## config.mk

```make
export PLATFORM = asap7
export DESIGN_NAME = alu_operand_fetch_flat
export DESIGN_NICKNAME = d
export VERILOG_FILES = /design/src/rtl/alu_operand_fetch_if.sv /design/src/rtl/alu_operand_fetch.sv /design/src/flat_wrapper.sv
export SDC_FILE = /design/constraint.sdc
export NUM_CORES = 1
export LEC_CHECK = 0
export BUFFER_PORTS_ARGS = -buffer_cell BUFx2_ASAP7_75t_R
export CORE_ASPECT_RATIO = 0.7
export CORE_MARGIN = 2
export CORE_UTILIZATION = 30
export CORNER = BC
export DETAILED_ROUTE_END_ITERATION = 6
export PLACE_DENSITY = 0.5
export SYNTH_ARGS = -nofsm -noshare
export SYNTH_HDL_FRONTEND = slang
export SYNTH_SLANG_ARGS = --single-unit
```

## constraint.sdc

```tcl
# times in ps, capacitances in fF
create_clock -name clk -period 680 [get_ports clk]
set_input_delay 68 -clock clk [delete_from_list [all_inputs] [get_ports clk]]
set_output_delay 68 -clock clk [all_outputs]
set_load 1 [all_outputs]
```

## src/rtl/alu_operand_fetch_if.sv

```systemverilog
// alu_operand_fetch_if: groups the register-file write port, the fetch request and the ALU operand outputs.
//   master: drives wr_en/wr_addr/wr_data, start, rn, rm, shift, asel, bsel, sximm5, op_in;
//           observes busy, valid, Ain, Bin, ALUop.
//   slave : the operand-fetch stage (mirror directions).
interface alu_operand_fetch_if #(
    parameter int DATA_W  = 16,
    parameter int REG_CNT = 8
);
    localparam int AW = $clog2(REG_CNT);
    logic              wr_en;
    logic [AW-1:0]     wr_addr;
    logic [DATA_W-1:0] wr_data;
    logic              start;
    logic [AW-1:0]     rn;
    logic [AW-1:0]     rm;
    logic [1:0]        shift;
    logic              asel;
    logic              bsel;
    logic [DATA_W-1:0] sximm5;
    logic [1:0]        op_in;
    logic              busy;
    logic              valid;
    logic [DATA_W-1:0] Ain;
    logic [DATA_W-1:0] Bin;
    logic [1:0]        ALUop;
    modport master (
        output wr_en, wr_addr, wr_data, start, rn, rm, shift, asel, bsel, sximm5, op_in,
        input  busy, valid, Ain, Bin, ALUop
    );
    modport slave (
        input  wr_en, wr_addr, wr_data, start, rn, rm, shift, asel, bsel, sximm5, op_in,
        output busy, valid, Ain, Bin, ALUop
    );
endinterface

```

## src/rtl/alu_operand_fetch.sv

```systemverilog
// alu_operand_fetch: register file plus two-cycle single-port operand fetch, shifter and A/B selects feeding the ALU.
//   clk     : rising-edge clock
//   reset_n : asynchronous active-low reset
//   bus     : alu_operand_fetch_if.slave (write port, fetch request, busy/valid, Ain/Bin/ALUop)
//   Optional macro OPFETCH_FWD_EN: a read colliding with a same-cycle write returns the write data.
module alu_operand_fetch #(
    parameter int DATA_W  = 16,
    parameter int REG_CNT = 8
) (
    input logic              clk,
    input logic              reset_n,
    alu_operand_fetch_if.slave bus
);
    localparam int AW = $clog2(REG_CNT);

    typedef enum logic [1:0] {IDLE, READ_A, READ_B, PRESENT} state_t;

    state_t            state_q, state_d;
    logic [DATA_W-1:0] regs_q [REG_CNT];
    logic [AW-1:0]     rn_q, rm_q;
    logic [1:0]        shift_q, op_q, aluop_q;
    logic              asel_q, bsel_q;
    logic [DATA_W-1:0] imm_q, a_q, ain_q, bin_q;
    logic              accept;
    logic [AW-1:0]     rd_addr;
    logic [DATA_W-1:0] rd_data, shifted;

    // A new request is taken only from IDLE or PRESENT; start while reading is dropped.
    always_comb begin
        accept  = bus.start && (state_q == IDLE || state_q == PRESENT);
        state_d = state_q;
        case (state_q)
            READ_A:  state_d = READ_B;
            READ_B:  state_d = PRESENT;
            default: state_d = accept ? READ_A : IDLE;
        endcase
    end

    // Single read port: rn in READ_A, rm otherwise (only consumed in READ_B).
    assign rd_addr = (state_q == READ_A) ? rn_q : rm_q;
`ifdef OPFETCH_FWD_EN
    assign rd_data = (bus.wr_en && bus.wr_addr == rd_addr) ? bus.wr_data : regs_q[rd_addr];
`else
    assign rd_data = regs_q[rd_addr];
`endif

    assign shifted = shift_q == 2'b01 ? {rd_data[DATA_W-2:0], 1'b0} :
                     shift_q == 2'b10 ? {1'b0, rd_data[DATA_W-1:1]} :
                     shift_q == 2'b11 ? {rd_data[DATA_W-1], rd_data[DATA_W-1:1]} :
                                        rd_data;

    always_ff @(posedge clk or negedge reset_n) begin
        if (!reset_n) begin
            state_q <= IDLE;
            rn_q    <= '0;
            rm_q    <= '0;
            shift_q <= '0;
            asel_q  <= 1'b0;
            bsel_q  <= 1'b0;
            imm_q   <= '0;
            op_q    <= '0;
            a_q     <= '0;
            ain_q   <= '0;
            bin_q   <= '0;
            aluop_q <= '0;
        end else begin
            state_q <= state_d;
            if (accept) begin
                rn_q    <= bus.rn;
                rm_q    <= bus.rm;
                shift_q <= bus.shift;
                asel_q  <= bus.asel;
                bsel_q  <= bus.bsel;
                imm_q   <= bus.sximm5;
                op_q    <= bus.op_in;
            end
            if (state_q == READ_A) a_q <= rd_data;
            if (state_q == READ_B) begin
                ain_q   <= asel_q ? '0 : a_q;
                bin_q   <= bsel_q ? imm_q : shifted;
                aluop_q <= op_q;
            end
        end
    end

    // Writes are independent of the fetch FSM.
    always_ff @(posedge clk or negedge reset_n) begin
        if (!reset_n) begin
            for (int i = 0; i < REG_CNT; i++) regs_q[i] <= '0;
        end else if (bus.wr_en) begin
            regs_q[bus.wr_addr] <= bus.wr_data;
        end
    end

    assign bus.busy  = (state_q == READ_A) || (state_q == READ_B);
    assign bus.valid = (state_q == PRESENT);
    assign bus.Ain   = ain_q;
    assign bus.Bin   = bin_q;
    assign bus.ALUop = aluop_q;
endmodule

```

## src/flat_wrapper.sv

```systemverilog
// flat-port wrapper written by rule: the top's interface ports become plain ports
module alu_operand_fetch_flat 
#(
    parameter int DATA_W  = 16,
    parameter int REG_CNT = 8
)
  (clk, reset_n, bus_wr_en, bus_wr_addr, bus_wr_data, bus_start, bus_rn, bus_rm, bus_shift, bus_asel, bus_bsel, bus_sximm5, bus_op_in, bus_busy, bus_valid, bus_Ain, bus_Bin, bus_ALUop);
  alu_operand_fetch_if #(.DATA_W(DATA_W), .REG_CNT(REG_CNT)) bus_i ();
  input logic clk;
  input logic reset_n;
  input wire logic [$bits(bus_i.wr_en)-1:0] bus_wr_en;
  input wire logic [$bits(bus_i.wr_addr)-1:0] bus_wr_addr;
  input wire logic [$bits(bus_i.wr_data)-1:0] bus_wr_data;
  input wire logic [$bits(bus_i.start)-1:0] bus_start;
  input wire logic [$bits(bus_i.rn)-1:0] bus_rn;
  input wire logic [$bits(bus_i.rm)-1:0] bus_rm;
  input wire logic [$bits(bus_i.shift)-1:0] bus_shift;
  input wire logic [$bits(bus_i.asel)-1:0] bus_asel;
  input wire logic [$bits(bus_i.bsel)-1:0] bus_bsel;
  input wire logic [$bits(bus_i.sximm5)-1:0] bus_sximm5;
  input wire logic [$bits(bus_i.op_in)-1:0] bus_op_in;
  output wire logic [$bits(bus_i.busy)-1:0] bus_busy;
  output wire logic [$bits(bus_i.valid)-1:0] bus_valid;
  output wire logic [$bits(bus_i.Ain)-1:0] bus_Ain;
  output wire logic [$bits(bus_i.Bin)-1:0] bus_Bin;
  output wire logic [$bits(bus_i.ALUop)-1:0] bus_ALUop;
  assign bus_i.wr_en = bus_wr_en;
  assign bus_i.wr_addr = bus_wr_addr;
  assign bus_i.wr_data = bus_wr_data;
  assign bus_i.start = bus_start;
  assign bus_i.rn = bus_rn;
  assign bus_i.rm = bus_rm;
  assign bus_i.shift = bus_shift;
  assign bus_i.asel = bus_asel;
  assign bus_i.bsel = bus_bsel;
  assign bus_i.sximm5 = bus_sximm5;
  assign bus_i.op_in = bus_op_in;
  assign bus_busy = bus_i.busy;
  assign bus_valid = bus_i.valid;
  assign bus_Ain = bus_i.Ain;
  assign bus_Bin = bus_i.Bin;
  assign bus_ALUop = bus_i.ALUop;
  alu_operand_fetch #(.DATA_W(DATA_W), .REG_CNT(REG_CNT)) u_core (.clk(clk), .reset_n(reset_n), .bus(bus_i));
endmodule
```

# Word level (Yosys, flattened, before mapping)
# Index checks and enable logic that the tools add are counted.
dict set report totals {
  elab_cells 50
  output_inout_bits 36
  regBits 208
  input_bits 51
}
dict set report classes {
  bitwise_logic 2
  order_cmp 3
  eq_ne 6
  n_reduce_logical 5
  n_mux 14
}
# cell n
set ops {}
lappend ops {{bitwise mux 128 bit} 1}
lappend ops {{two-way mux 16 bit} 7}
lappend ops {{binary-select mux 16 bit (select 3 bit)} 1}
lappend ops {{demux 16 bit (select 3 bit)} 1}
lappend ops {{two-way mux 15 bit} 1}
lappend ops {{equality test 2 bit, second input constant} 4}
lappend ops {{greater-or-equal comparator 4 bit, second input constant} 2}
lappend ops {{inverter 3 -> 4 bit} 2}
lappend ops {{equality test 2 x 1 -> 1 bit, second input constant} 2}
lappend ops {{less-than comparator 4 x 1 -> 1 bit, second input constant} 1}
lappend ops {{one-hot mux 2 bit (2 select lines)} 1}
lappend ops {{two-way mux 3 bit} 1}
lappend ops {{logical AND 1 bit} 2}
lappend ops {{zero test 2 bit} 1}
lappend ops {{logical OR 1 bit} 2}
lappend ops {{two-way mux 1 bit} 1}

# Longest topological paths before layout
# Gate-level depths: netlist (run 1).
dict set report logic_depth {
  word_depth 10
  ltp_mapped 10
  depth_no_buf 7
}

# Worst setup path after synthesis (run 1)
# Ideal clock, no wire load.
dict set report synth_timing {
  path_type {register to register}
  start {register u_core.state_q[1]}
  end {register u_core.bin_q[11], in the netlist u_core.bus.Bin[11]}
  setup_ps 14.8
  setup_slack_ps 429.4
  required_time_ps 665.2
  stages_incl_launch_ff 10
  t_arrival_ps 235.8
  path_buffers 2
  synth_period_minus_slack_ps 250.6
  cell_sequence {DFFASRHQNx1 > INVx4 > BUFx6f > OA21x2 > OR4x2 > BUFx4f > AOI211x1 > OR4x1 > AO22x1 > OA211x2}
}
dict set report synth_between {
  elab_chain_len 10
  word_cells_on_any_way 11
  classes_between {eq/ne (2); mux (8); bitwise (1)}
}
# element line_no
set synth_rtl {}
lappend synth_rtl {{from (decl)} alu_operand_fetch.sv:18} ;# state_t state_q, state_d;
lappend synth_rtl {{from (signal assigned)} alu_operand_fetch.sv:67} ;# state_q <= state_d;
lappend synth_rtl {{equality test 2 x 1 -> 1 bit} alu_operand_fetch.sv:40} ;# assign rd_addr = (state_q == READ_A) ? rn_q : rm_q;
lappend synth_rtl {{two-way mux 3 bit} alu_operand_fetch.sv:40}
lappend synth_rtl {{inverter 3 -> 4 bit (not written as such)} alu_operand_fetch.sv:44} ;# assign rd_data = regs_q[rd_addr];
lappend synth_rtl {{binary-select mux 16 bit (select 3 bit)} alu_operand_fetch.sv:44}
lappend synth_rtl {{two-way mux 16 bit (not written as such) (2 in a row)} alu_operand_fetch.sv:44}
lappend synth_rtl {{two-way mux 15 bit} alu_operand_fetch.sv:49} ;# shift_q == 2'b11 ? {rd_data[DATA_W-1], rd_data[DATA_W-1:1]} :
lappend synth_rtl {{two-way mux 16 bit} alu_operand_fetch.sv:48} ;# shift_q == 2'b10 ? {1'b0, rd_data[DATA_W-1:1]} :
lappend synth_rtl {{two-way mux 16 bit} alu_operand_fetch.sv:47} ;# assign shifted = shift_q == 2'b01 ? {rd_data[DATA_W-2:0], 1'b0} :
lappend synth_rtl {{two-way mux 16 bit} alu_operand_fetch.sv:80} ;# bin_q <= bsel_q ? imm_q : shifted;
lappend synth_rtl {{to (signal assigned)} alu_operand_fetch.sv:80}
lappend synth_rtl {{to (decl)} alu_operand_fetch.sv:23} ;# logic [DATA_W-1:0] imm_q, a_q, ain_q, bin_q;
# Parallel ways exist; a longest one is shown, timed or not. The select of a mux whose other input is x is not followed.
# A chain may end at the register's enable or synchronous reset.

# Final worst setup path (run 1)
dict set report layout_timing {
  start {register u_core.state_q[0]}
  end {register u_core.bin_q[5], in the netlist u_core.bus.Bin[5]}
}
# The elaborated chain is that of the path after synthesis.

==> results of run 1 <==
## worst max path at each step
stage,start,endpoint,slack (ps),cells past startpoint
floorplan,u_core.state_q[1],u_core.bus.Bin[11],429,9
global placement,u_core.state_q[0],u_core.bus.Bin[5],263,9
detailed placement,u_core.state_q[0],u_core.bus.Bin[5],258,9
CTS,u_core.state_q[0],u_core.bus.Bin[5],257,9
global route,u_core.state_q[0],u_core.bus.Bin[5],237,9
finish,u_core.state_q[0],u_core.bus.Bin[5],252,9
## worst max-delay path: cells and delay by family, from the launching register on
| family | cells | cell delay [ps] |
|---|---|---|
| flops | 1 | 40 |
| buf+inv | 3 | 102 |
| simple gates | 3 | 160 |
| compound gates | 3 | 77 |
## power groups by stage
stage | registers, µW | logic (µW) | clock network, µW
floorplan | 746 | 1010 | 0
global placement | 773 | 1140 | 0
detailed placement | 772 | 1150 | 0
CTS | 763 | 1150 | 362
global route | 771 | 1200 | 375
finish | 761 | 1150 | 356
## cells in the final DEF, fill, tap and decap left out, drive strengths merged
cell type	n
DFFASRHQN	208
TIEHI	208
AO21	153
NOR2	126
OA21	116
BUF	111
INV	67
AOI211	61
NAND2	55
OR3	38
OAI21	21
OA211	18
OR4	18
AO22	15
AND3	6
AND4	5
AO221	3
AND2	2
OR5	1
AO33	1
OA31	1
XNOR2	1
## registers in the layout, indices dropped and copies added, names as in the netlist
register and cells:
u_core.asel_q 1, u_core.shift_q 2, u_core.bus.Ain 16, u_core.regs_q 128, u_core.bus.Bin 16, u_core.bsel_q 1, u_core.bus.ALUop 2, u_core.rm_q 3
u_core.a_q 16, u_core.imm_q 16, u_core.rn_q 3, u_core.state_q 2, u_core.op_q 2
## logic make-up (layout without fill, tap and decap cells)
| logic type | count (synthesis) | in the layout | synth area share, % |
|---|---|---|---|
| compound gates | 389 | 389 | 28.00 |
| simple gates | 251 | 251 | 14.62 |
| flops | 208 | 208 | 51.08 |
| buf+inv | 142 | 178 | 6.167 |
| other cells | 1 | 208 | 0.02833 |
| xor+xnor | 1 | 1 | 0.1039 |
## cell type report
class	count	area, µm²	area share, %
inverter	65	2.916	1.679
sequential	208	78.85	45.41
tap	173	5.045	2.905
clock inverter	2	0.1895	0.1092
timing repair buffer	93	6.969	4.013
multi-input combinational	641	65.96	37.98
clock buffer	18	4.622	2.662
tie	208	9.098	5.239
## layer usage
| layer | share of wire (%) | vias up |
|---|---|---|
| M6 | 0 | 0 |
| M7 | 0 | - |
| M5 | 3.8 | 0 |
| M4 | 6.3 | 100 |
| M3 | 42 | 476 |
| M2 | 48 | 6165 |
| M1 | - | 3689 |
## metrics by stage
step / power [µW] / worst slack (ps) / hold slack, ps
detailed placement: 1919 / 258.2 / 38.24
global placement: 1915 / 263.1 / 38.06
floorplan: 1755 / 429.4 / 36.88
finish: 2265 / 252.0 / 9.245
CTS: 2275 / 257.3 / 12.58
global route: 2351 / 237.1 / 12.06
==> impl_metrics.env, run 1 <==
export IMPL_use_m4_pct=1.469
export IMPL_grt_overflow=0
export IMPL_cts_tree="done"
export IMPL_status="complete, no violations"
export IMPL_synthCells=992
export IMPL_path_class="reg -> reg"
export IMPL_dieArea_um2=714.9
export IMPL_n_fill_cell=2457
export IMPL_area_growth_synth_to_final_pct=12.49
export IMPL_critPathMaxFanout=67
export IMPL_timing_fmax_mhz=2336
export IMPL_switching_power_uw=919.0
export IMPL_clk_pin_slew_ps=18
export IMPL_ys_top_cells_by_count="208 x DFFASRHQNx1, 153 x AO21x1, 125 x NOR2x1"
export IMPL_seqPwrFrac_pct=33.6
export IMPL_synth_avg_cell_area_um2=0.1556
export IMPL_avgViaCountPerCell=7.408
export IMPL_synth_cell_types=33
export IMPL_synth_seq_cells=208
export IMPL_crit_path_start_kind="flop"
export IMPL_track_usage_pct=6.206
export IMPL_cts_setup_buffers=0
export IMPL_finalHoldViolations=0
export IMPL_endpoint_kind="flop"
export IMPL_dp_hpwl_mm=2.507
export IMPL_r2r_cells=9
export IMPL_reg2reg_to="u_core.bus.Bin[5]"
export IMPL_first_global_vias=9101
export IMPL_placedInstanceArea_um2=168.8
export IMPL_tightest_slew_ps=252.7
export IMPL_yosysTopAreaCellShare_pct=51.08
export IMPL_grt_busiest_layer="M2"
export IMPL_dp_cells=1388
export IMPL_synth_area_um2=154.4
export IMPL_yosysSeqAreaShare_pct=51.08
export IMPL_grt_use_m2_pct=17.13
export IMPL_cp_slowest_cell="NOR2x2"
export IMPL_yosys_area_top_type="DFFASRHQNx1"
export IMPL_place_gp_congestion=0.5411
export IMPL_drive_gt1_share_pct=20.97
export IMPL_clock_sinks=208
export IMPL_wl_m4_um=237
export IMPL_cts_repair_resized=0
export IMPL_pwr_share_clk_pct=15.7
export IMPL_clockRootBuffer="BUFx8"
export IMPL_async_flop_share_pct=100.0
export IMPL_swShare_pct=40.58
export IMPL_start_util_pct=30.63
export IMPL_clkLatencyLatePin_ps=65
export IMPL_wl_m3_mm=1.582
export IMPL_synthTopCellsByArea="DFFASRHQNx1 51%, AO21x1 8.7%, OA21x2 7.7%"
export IMPL_grtUsagem3_pct=10.41
export IMPL_nNetsFinal=1280
export IMPL_grt_max_degree=90
export IMPL_cp_arrival_ps=487
export IMPL_rr_startpoint="u_core.state_q[0]"
export IMPL_io_buffers=86
export IMPL_cts_buffers=12
export IMPL_finClkSkew_ps=8.130
export IMPL_powerDensity_nw_per_um2=13040
export IMPL_grt_first_pass_wirelength_mm=5.634
export IMPL_rsz0062_at_grt="no"
export IMPL_design_area_um2=173.6
export IMPL_p_leak_uw=0.07305
export IMPL_die_h_um=22.98
export IMPL_peakVddDrop_uv=3864
export IMPL_r2r_slack_ps=252
export IMPL_final_util_pct=34.45
export IMPL_worstPathCellList="BUFx3 -> INVx3 -> AND3x4 -> NOR2x2 -> BUFx3 -> OA211x2 -> OR4x1 -> AO22x1 -> OA211x2"
export IMPL_tns_ps=0
export IMPL_drc_errors=0
export IMPL_synthFlopType="DFFASRHQNx1"
export IMPL_cts_path_max_buffers=3
export IMPL_hp_class="in -> async"
export IMPL_finalMaxSlewViolations=0
export IMPL_drt_initial_drc_count=342
export IMPL_num_rows=69
export IMPL_power_internal_uw=1345
export IMPL_drt_first_pass_iters=4
export IMPL_ios=87
export IMPL_fin_crit_sh_pct=62.94
export IMPL_power_frac_comb_pct=50.6
export IMPL_yosysMostFrequentCell="DFFASRHQNx1"
export IMPL_wl_per_cell_um=2.681
export IMPL_yosysWarnings=1
export IMPL_diodes=0
export IMPL_die_w_um=31.11
export IMPL_coreArea_um2=504.0
export IMPL_m2Wirelength_mm=1.810
export IMPL_via_count=10430
export IMPL_htree_levels=1
export IMPL_antenna_left=0
export IMPL_cp_slowest_stage_delay_ps=78
export IMPL_max_cap_violations=0
export IMPL_cts_hold_fix_buffers=0
export IMPL_final_setup_viol_count=0
export IMPL_period_minus_slack_ps=428.0
export IMPL_worst_ep_required_time_ps=739
export IMPL_wl_mm=3.775
export IMPL_layout_cells_non_filler=1408
export IMPL_relSlewSlack_pct=21.03
Note: power is estimated with default switching activity, not from simulation.
==> inputs of run 2 (changes only) <==
clock period = 410 ps   (was 680 ps; I/O delays follow)
==> impl_metrics.env, run 2 (synthesis gave the netlist of run 1 again) <==
export IMPL_nNetsFinal=1357
export IMPL_m2Wirelength_mm=1.774
export IMPL_powerDensity_nw_per_um2=20930
export IMPL_diodes=0
export IMPL_clkLatencyLatePin_ps=63
export IMPL_via_count=10760
export IMPL_cts_buffers=13
export IMPL_dp_hpwl_mm=2.612
export IMPL_clk_pin_slew_ps=13
export IMPL_first_global_vias=9371
export IMPL_avgViaCountPerCell=7.256
export IMPL_relSlewSlack_pct=-8.825
export IMPL_cp_arrival_ps=299
export IMPL_tns_ps=0
export IMPL_peakVddDrop_uv=5817
export IMPL_crit_path_start_kind="flop"
export IMPL_rsz0062_at_grt="no"
export IMPL_drt_first_pass_iters=4
export IMPL_grt_overflow=0
export IMPL_dp_cells=1407
export IMPL_final_cell_mix="208 x DFFASRHQNx1, 208 x TIEHIx1, 153 x AO21x1"
export IMPL_rr_startpoint="u_core.state_q[1]"
export IMPL_num_rows=69
export IMPL_area_growth_synth_to_final_pct=16.24
export IMPL_max_cap_violations=0
export IMPL_cts_tree="done"
export IMPL_final_setup_viol_count=0
export IMPL_timing_fmax_mhz=2945
export IMPL_total_power_uw=3756
export IMPL_top_register="u_core.regs_q"
export IMPL_status="finished with violations"
export IMPL_failed_checks="negative hold slack, max-slew violations"
export IMPL_wl_m4_um=255
export IMPL_grt_max_degree=85
export IMPL_finClkSkew_ps=6.411
export IMPL_clock_sinks=208
export IMPL_coreArea_um2=504.0
export IMPL_cts_setup_buffers=0
export IMPL_tightest_slew_ps=348.2
export IMPL_worst_ep_required_time_ps=369
export IMPL_cts_path_max_buffers=3
export IMPL_hp_class="in -> async"
export IMPL_path_class="reg -> out"
export IMPL_p_leak_uw=0.07698
export IMPL_fin_crit_sh_pct=82.81
export IMPL_worstSetupStartpoint="u_core.state_q[1]"
export IMPL_io_buffers=86
export IMPL_multi_input_area_um2=65.96
export IMPL_largest_reg_flops=128
export IMPL_whs_ps=-1.032
export IMPL_finalHoldViolations=1
export IMPL_critPathMaxFanout=33
export IMPL_clockRootBuffer="BUFx8"
export IMPL_wl_mm=3.864
export IMPL_grt_first_pass_wirelength_mm=5.751
export IMPL_period_minus_slack_ps=339.5
export IMPL_antenna_left=0
export IMPL_die_w_um=31.11
export IMPL_drc_errors=0
export IMPL_drive_gt1_share_pct=25.50
export IMPL_layout_cells_non_filler=1483
export IMPL_r2r_slack_ps=74
export IMPL_cts_repair_resized=0
export IMPL_drt_initial_drc_count=311
export IMPL_wl_m3_mm=1.707
export IMPL_place_gp_congestion=0.5452
export IMPL_wl_per_cell_um=2.606
export IMPL_die_h_um=22.98
export IMPL_finalMaxSlewViolations=32
export IMPL_track_usage_pct=6.315
export IMPL_cts_hold_fix_buffers=51
export IMPL_start_util_pct=30.63
export IMPL_n_fill_cell=2444
export IMPL_ios=87
export IMPL_dieArea_um2=714.9
export IMPL_htree_levels=1
export IMPL_layout_area_seq_um2=78.85
export IMPL_endpoint_kind="output pin"
## run 2: changes by cell type in the layout (fill, tap and decap cells not counted)
cell	before	now
BUFx12	2	0
BUFx2	86	145
BUFx3	6	20
BUFx6f	1	6
BUFx8	5	3
CKINVDCx11	0	1
INVx3	1	2
INVx5	1	0
## run 2: worst paths after layout
check                                           to  cells after the start
worst max-delay path                      bus_busy                      6
max in group asynchronous       u_core.regs_q[119]                      3
worst min-delay path               u_core.imm_q[1]                      2
worst min register to register   u_core.bus.Ain[3]                      1
min in group clk                   u_core.imm_q[2]                      3
worst max register to register   u_core.bus.Bin[7]                      7
## run 2: power breakdown
part | internal (µW) | total, µW | switching, µW
logic | 872 | 1940 | 1070
clock network | 272 | 549 | 277
registers | 1060 | 1260 | 205
## run 2: stage by stage
step | util (%) | setup WS, ps | area [µm²]
5_1_grt | 35.60 | 61.17 | 179.4
2_1_floorplan | - | 159.4 | 163.4
4_1_cts | 35.51 | 74.69 | 179.0
6_report | 35.60 | 70.50 | 179.4
3_3_place_gp | 33.89 | 103.9 | 170.8
3_5_place_dp | 33.89 | 99.94 | 170.8
## run 2: worst max-delay path: stages (launching register included)
cell,delay [ps]
DFFASRHQNx1,66
INVx4,23
BUFx3,27
NAND2x1,10
BUFx3,28
NAND2x1,38
BUFx2,22
## run 2: final cells by class
| class | count | area share [%] |
|---|---|---|
| inverters | 65 | 1.625 |
| clock buffers | 16 | 2.202 |
| flip-flops and latches | 208 | 43.94 |
| well taps | 173 | 2.811 |
| clock inverters | 3 | 0.3006 |
| multi-input cells | 641 | 36.76 |
| tie cells | 208 | 5.070 |
| repair buffers | 169 | 7.289 |
## run 2: per-layer routing
metal  vias to the layer above  part of all wire [%]  GRT usage [%]
M4                          86                   6.6          1.170
M3                         497                    44          11.30
M2                        6337                    46          17.12
M1                        3841                     -              -
M6                           0                     0              0
M5                           0                   3.3          1.367
M7                           -                     0              0
==> inputs of run 3 (changes only) <==
clock period = 330 ps   (was 410 ps; I/O delays follow)
==> impl_metrics.env, run 3 (synthesis gave the netlist of run 1 again) <==
export IMPL_antenna_left=0
export IMPL_pwr_share_clk_pct=15.7
export IMPL_cts_setup_buffers=0
export IMPL_r2r_slack_ps=30
export IMPL_clkLatencyLatePin_ps=63
export IMPL_final_setup_viol_count=0
export IMPL_critPathMaxFanout=66
export IMPL_finalMaxSlewViolations=0
export IMPL_worst_ep_required_time_ps=388
export IMPL_endpoint_kind="flop"
export IMPL_nNetsFinal=1385
export IMPL_power_frac_comb_pct=51.6
export IMPL_cts_tree="done"
export IMPL_io_buffers=86
export IMPL_die_h_um=22.98
export IMPL_drt_first_pass_iters=4
export IMPL_seqPwrFrac_pct=32.7
export IMPL_cts_hold_fix_buffers=76
export IMPL_total_power_uw=4764
export IMPL_clock_sinks=208
export IMPL_critPathCapture="u_core.bus.Bin[2]"
export IMPL_top_register="u_core.regs_q"
export IMPL_wl_m3_mm=1.718
export IMPL_diodes=0
export IMPL_avgViaCountPerCell=7.263
export IMPL_hp_class="in -> reg"
export IMPL_cts_repair_resized=0
export IMPL_m2Wirelength_mm=1.795
export IMPL_cp_slowest_cell="DFFASRHQNx1"
export IMPL_grt_use_m2_pct=17.55
export IMPL_coreArea_um2=504.0
export IMPL_dp_cells=1415
export IMPL_wl_per_cell_um=2.622
export IMPL_power_internal_uw=2828
export IMPL_worstPathCellList="BUFx3 -> AND3x4 -> BUFx6f -> OR3x1 -> AO33x2 -> OR3x1 -> AO22x1 -> OA211x2"
export IMPL_powerDensity_nw_per_um2=26140
export IMPL_worstSetupStartpoint="u_core.state_q[1]"
export IMPL_max_cap_violations=0
export IMPL_tightest_slew_ps=126.8
export IMPL_switching_power_uw=1935
export IMPL_cts_path_max_buffers=3
export IMPL_clk_pin_slew_ps=15
export IMPL_relSlewSlack_pct=60.37
export IMPL_crit_path_frequent_cell="OR3x1"
export IMPL_first_global_vias=9684
export IMPL_dp_hpwl_mm=2.697
export IMPL_grt_max_degree=67
export IMPL_reg2reg_to="u_core.bus.Bin[2]"
export IMPL_wl_mm=3.964
export IMPL_final_cell_mix="208 x DFFASRHQNx1, 208 x TIEHIx1, 163 x BUFx2"
export IMPL_use_m4_pct=1.624
export IMPL_place_gp_congestion=0.5576
export IMPL_area_growth_synth_to_final_pct=18.05
export IMPL_status="complete, no violations"
export IMPL_via_count=10980
export IMPL_cp_arrival_ps=358
export IMPL_r2r_cells=8
export IMPL_period_minus_slack_ps=299.9
export IMPL_num_rows=69
export IMPL_rsz0062_at_grt="no"
export IMPL_tns_ps=0
export IMPL_ios=87
export IMPL_timing_fmax_mhz=3334
export IMPL_track_usage_pct=6.503
export IMPL_fin_crit_sh_pct=90.89
export IMPL_clockRootBuffer="BUFx8"
export IMPL_finalHoldViolations=0
export IMPL_htree_levels=1
export IMPL_dieArea_um2=714.9
export IMPL_p_leak_uw=0.07926
export IMPL_finClkSkew_ps=6.528
export IMPL_peakVddDrop_uv=7509
export IMPL_cts_buffers=13
export IMPL_hp_start="bus_rn[0]"
export IMPL_start_util_pct=30.63
export IMPL_drive_gt1_share_pct=27.11
export IMPL_crit_path_start_kind="flop"
export IMPL_grt_first_pass_wirelength_mm=5.928
export IMPL_swShare_pct=40.63
export IMPL_cp_slowest_stage_delay_ps=51
export IMPL_rr_startpoint="u_core.state_q[1]"
export IMPL_hold_depth=5
export IMPL_die_w_um=31.11
export IMPL_largest_reg_flops=128
export IMPL_path_class="reg -> reg"
export IMPL_grtUsagem3_pct=11.32
export IMPL_grt_busiest_layer="M2"
export IMPL_layout_cells_non_filler=1512
export IMPL_grt_overflow=0
export IMPL_drc_errors=0
export IMPL_drt_initial_drc_count=313
export IMPL_wl_m4_um=313
export IMPL_n_fill_cell=2482
run 3: changes by cell type in the layout (fill, tap and decap cells not counted), sizes merged:
cell  delta
BUF     +30
INV      -1
run 3: how the worst min path moves through the flow:
| stage | to | slack, ps |
|---|---|---|
| after floorplan | u_core.a_q[0] | 16 |
| after global placement | u_core.bus.Ain[5] | 38 |
| after detailed placement | u_core.bus.Ain[9] | 38 |
| after CTS | u_core.regs_q[32] | 0.7 |
| after global routing | u_core.rn_q[0] | 0.8 |
| final | u_core.rn_q[0] | 3 |
run 3: stage by stage:
stage	setup WS (ps)	utilization [%]	cell area [µm²]	hold WS, ps
after floorplan	79.41	-	163.4	16.10
after global placement	59.09	34.04	171.5	37.95
after detailed placement	47.39	34.04	171.5	38.33
after CTS	51.03	36.14	182.2	0.7017
after global routing	26.95	36.16	182.2	0.8256
final	30.06	36.16	182.2	3.395
run 3: critical path, delay by kind of cell, from the launching register on:
kind | cells | cell delay [ps]
buffers and inverters | 2 | 45
AOI/OAI and AO/OA | 3 | 76
and+or+nand+nor | 3 | 85
DFF | 1 | 51
run 3: per-layer routing:
metal  up-vias  share of wire [%]
M1        3898                  -
M2        6380                 45
M3         601                 43
M4         100                7.9
M5           2                3.4
M6           0                  0
M7           -                  0
run 3: cell type report:
class	instances	area [µm²]	share of cell area (%)
tie	208	9.098	4.992
inverter	65	2.916	1.600
clock inverter	2	0.3937	0.2160
tap	173	5.045	2.768
sequential	208	78.85	43.27
timing repair buffer	197	15.29	8.393
multi-input combinational	641	65.96	36.19
clock buffer	18	4.680	2.568
run 3: power by group through the flow:
stage / clock, µW / sequential (µW) / combinational [µW]
floorplan: 0 / 1540 / 2080
global placement: 0 / 1580 / 2430
detailed placement: 0 / 1580 / 2440
CTS: 759 / 1560 / 2470
global route: 785 / 1580 / 2580
finish: 748 / 1560 / 2460
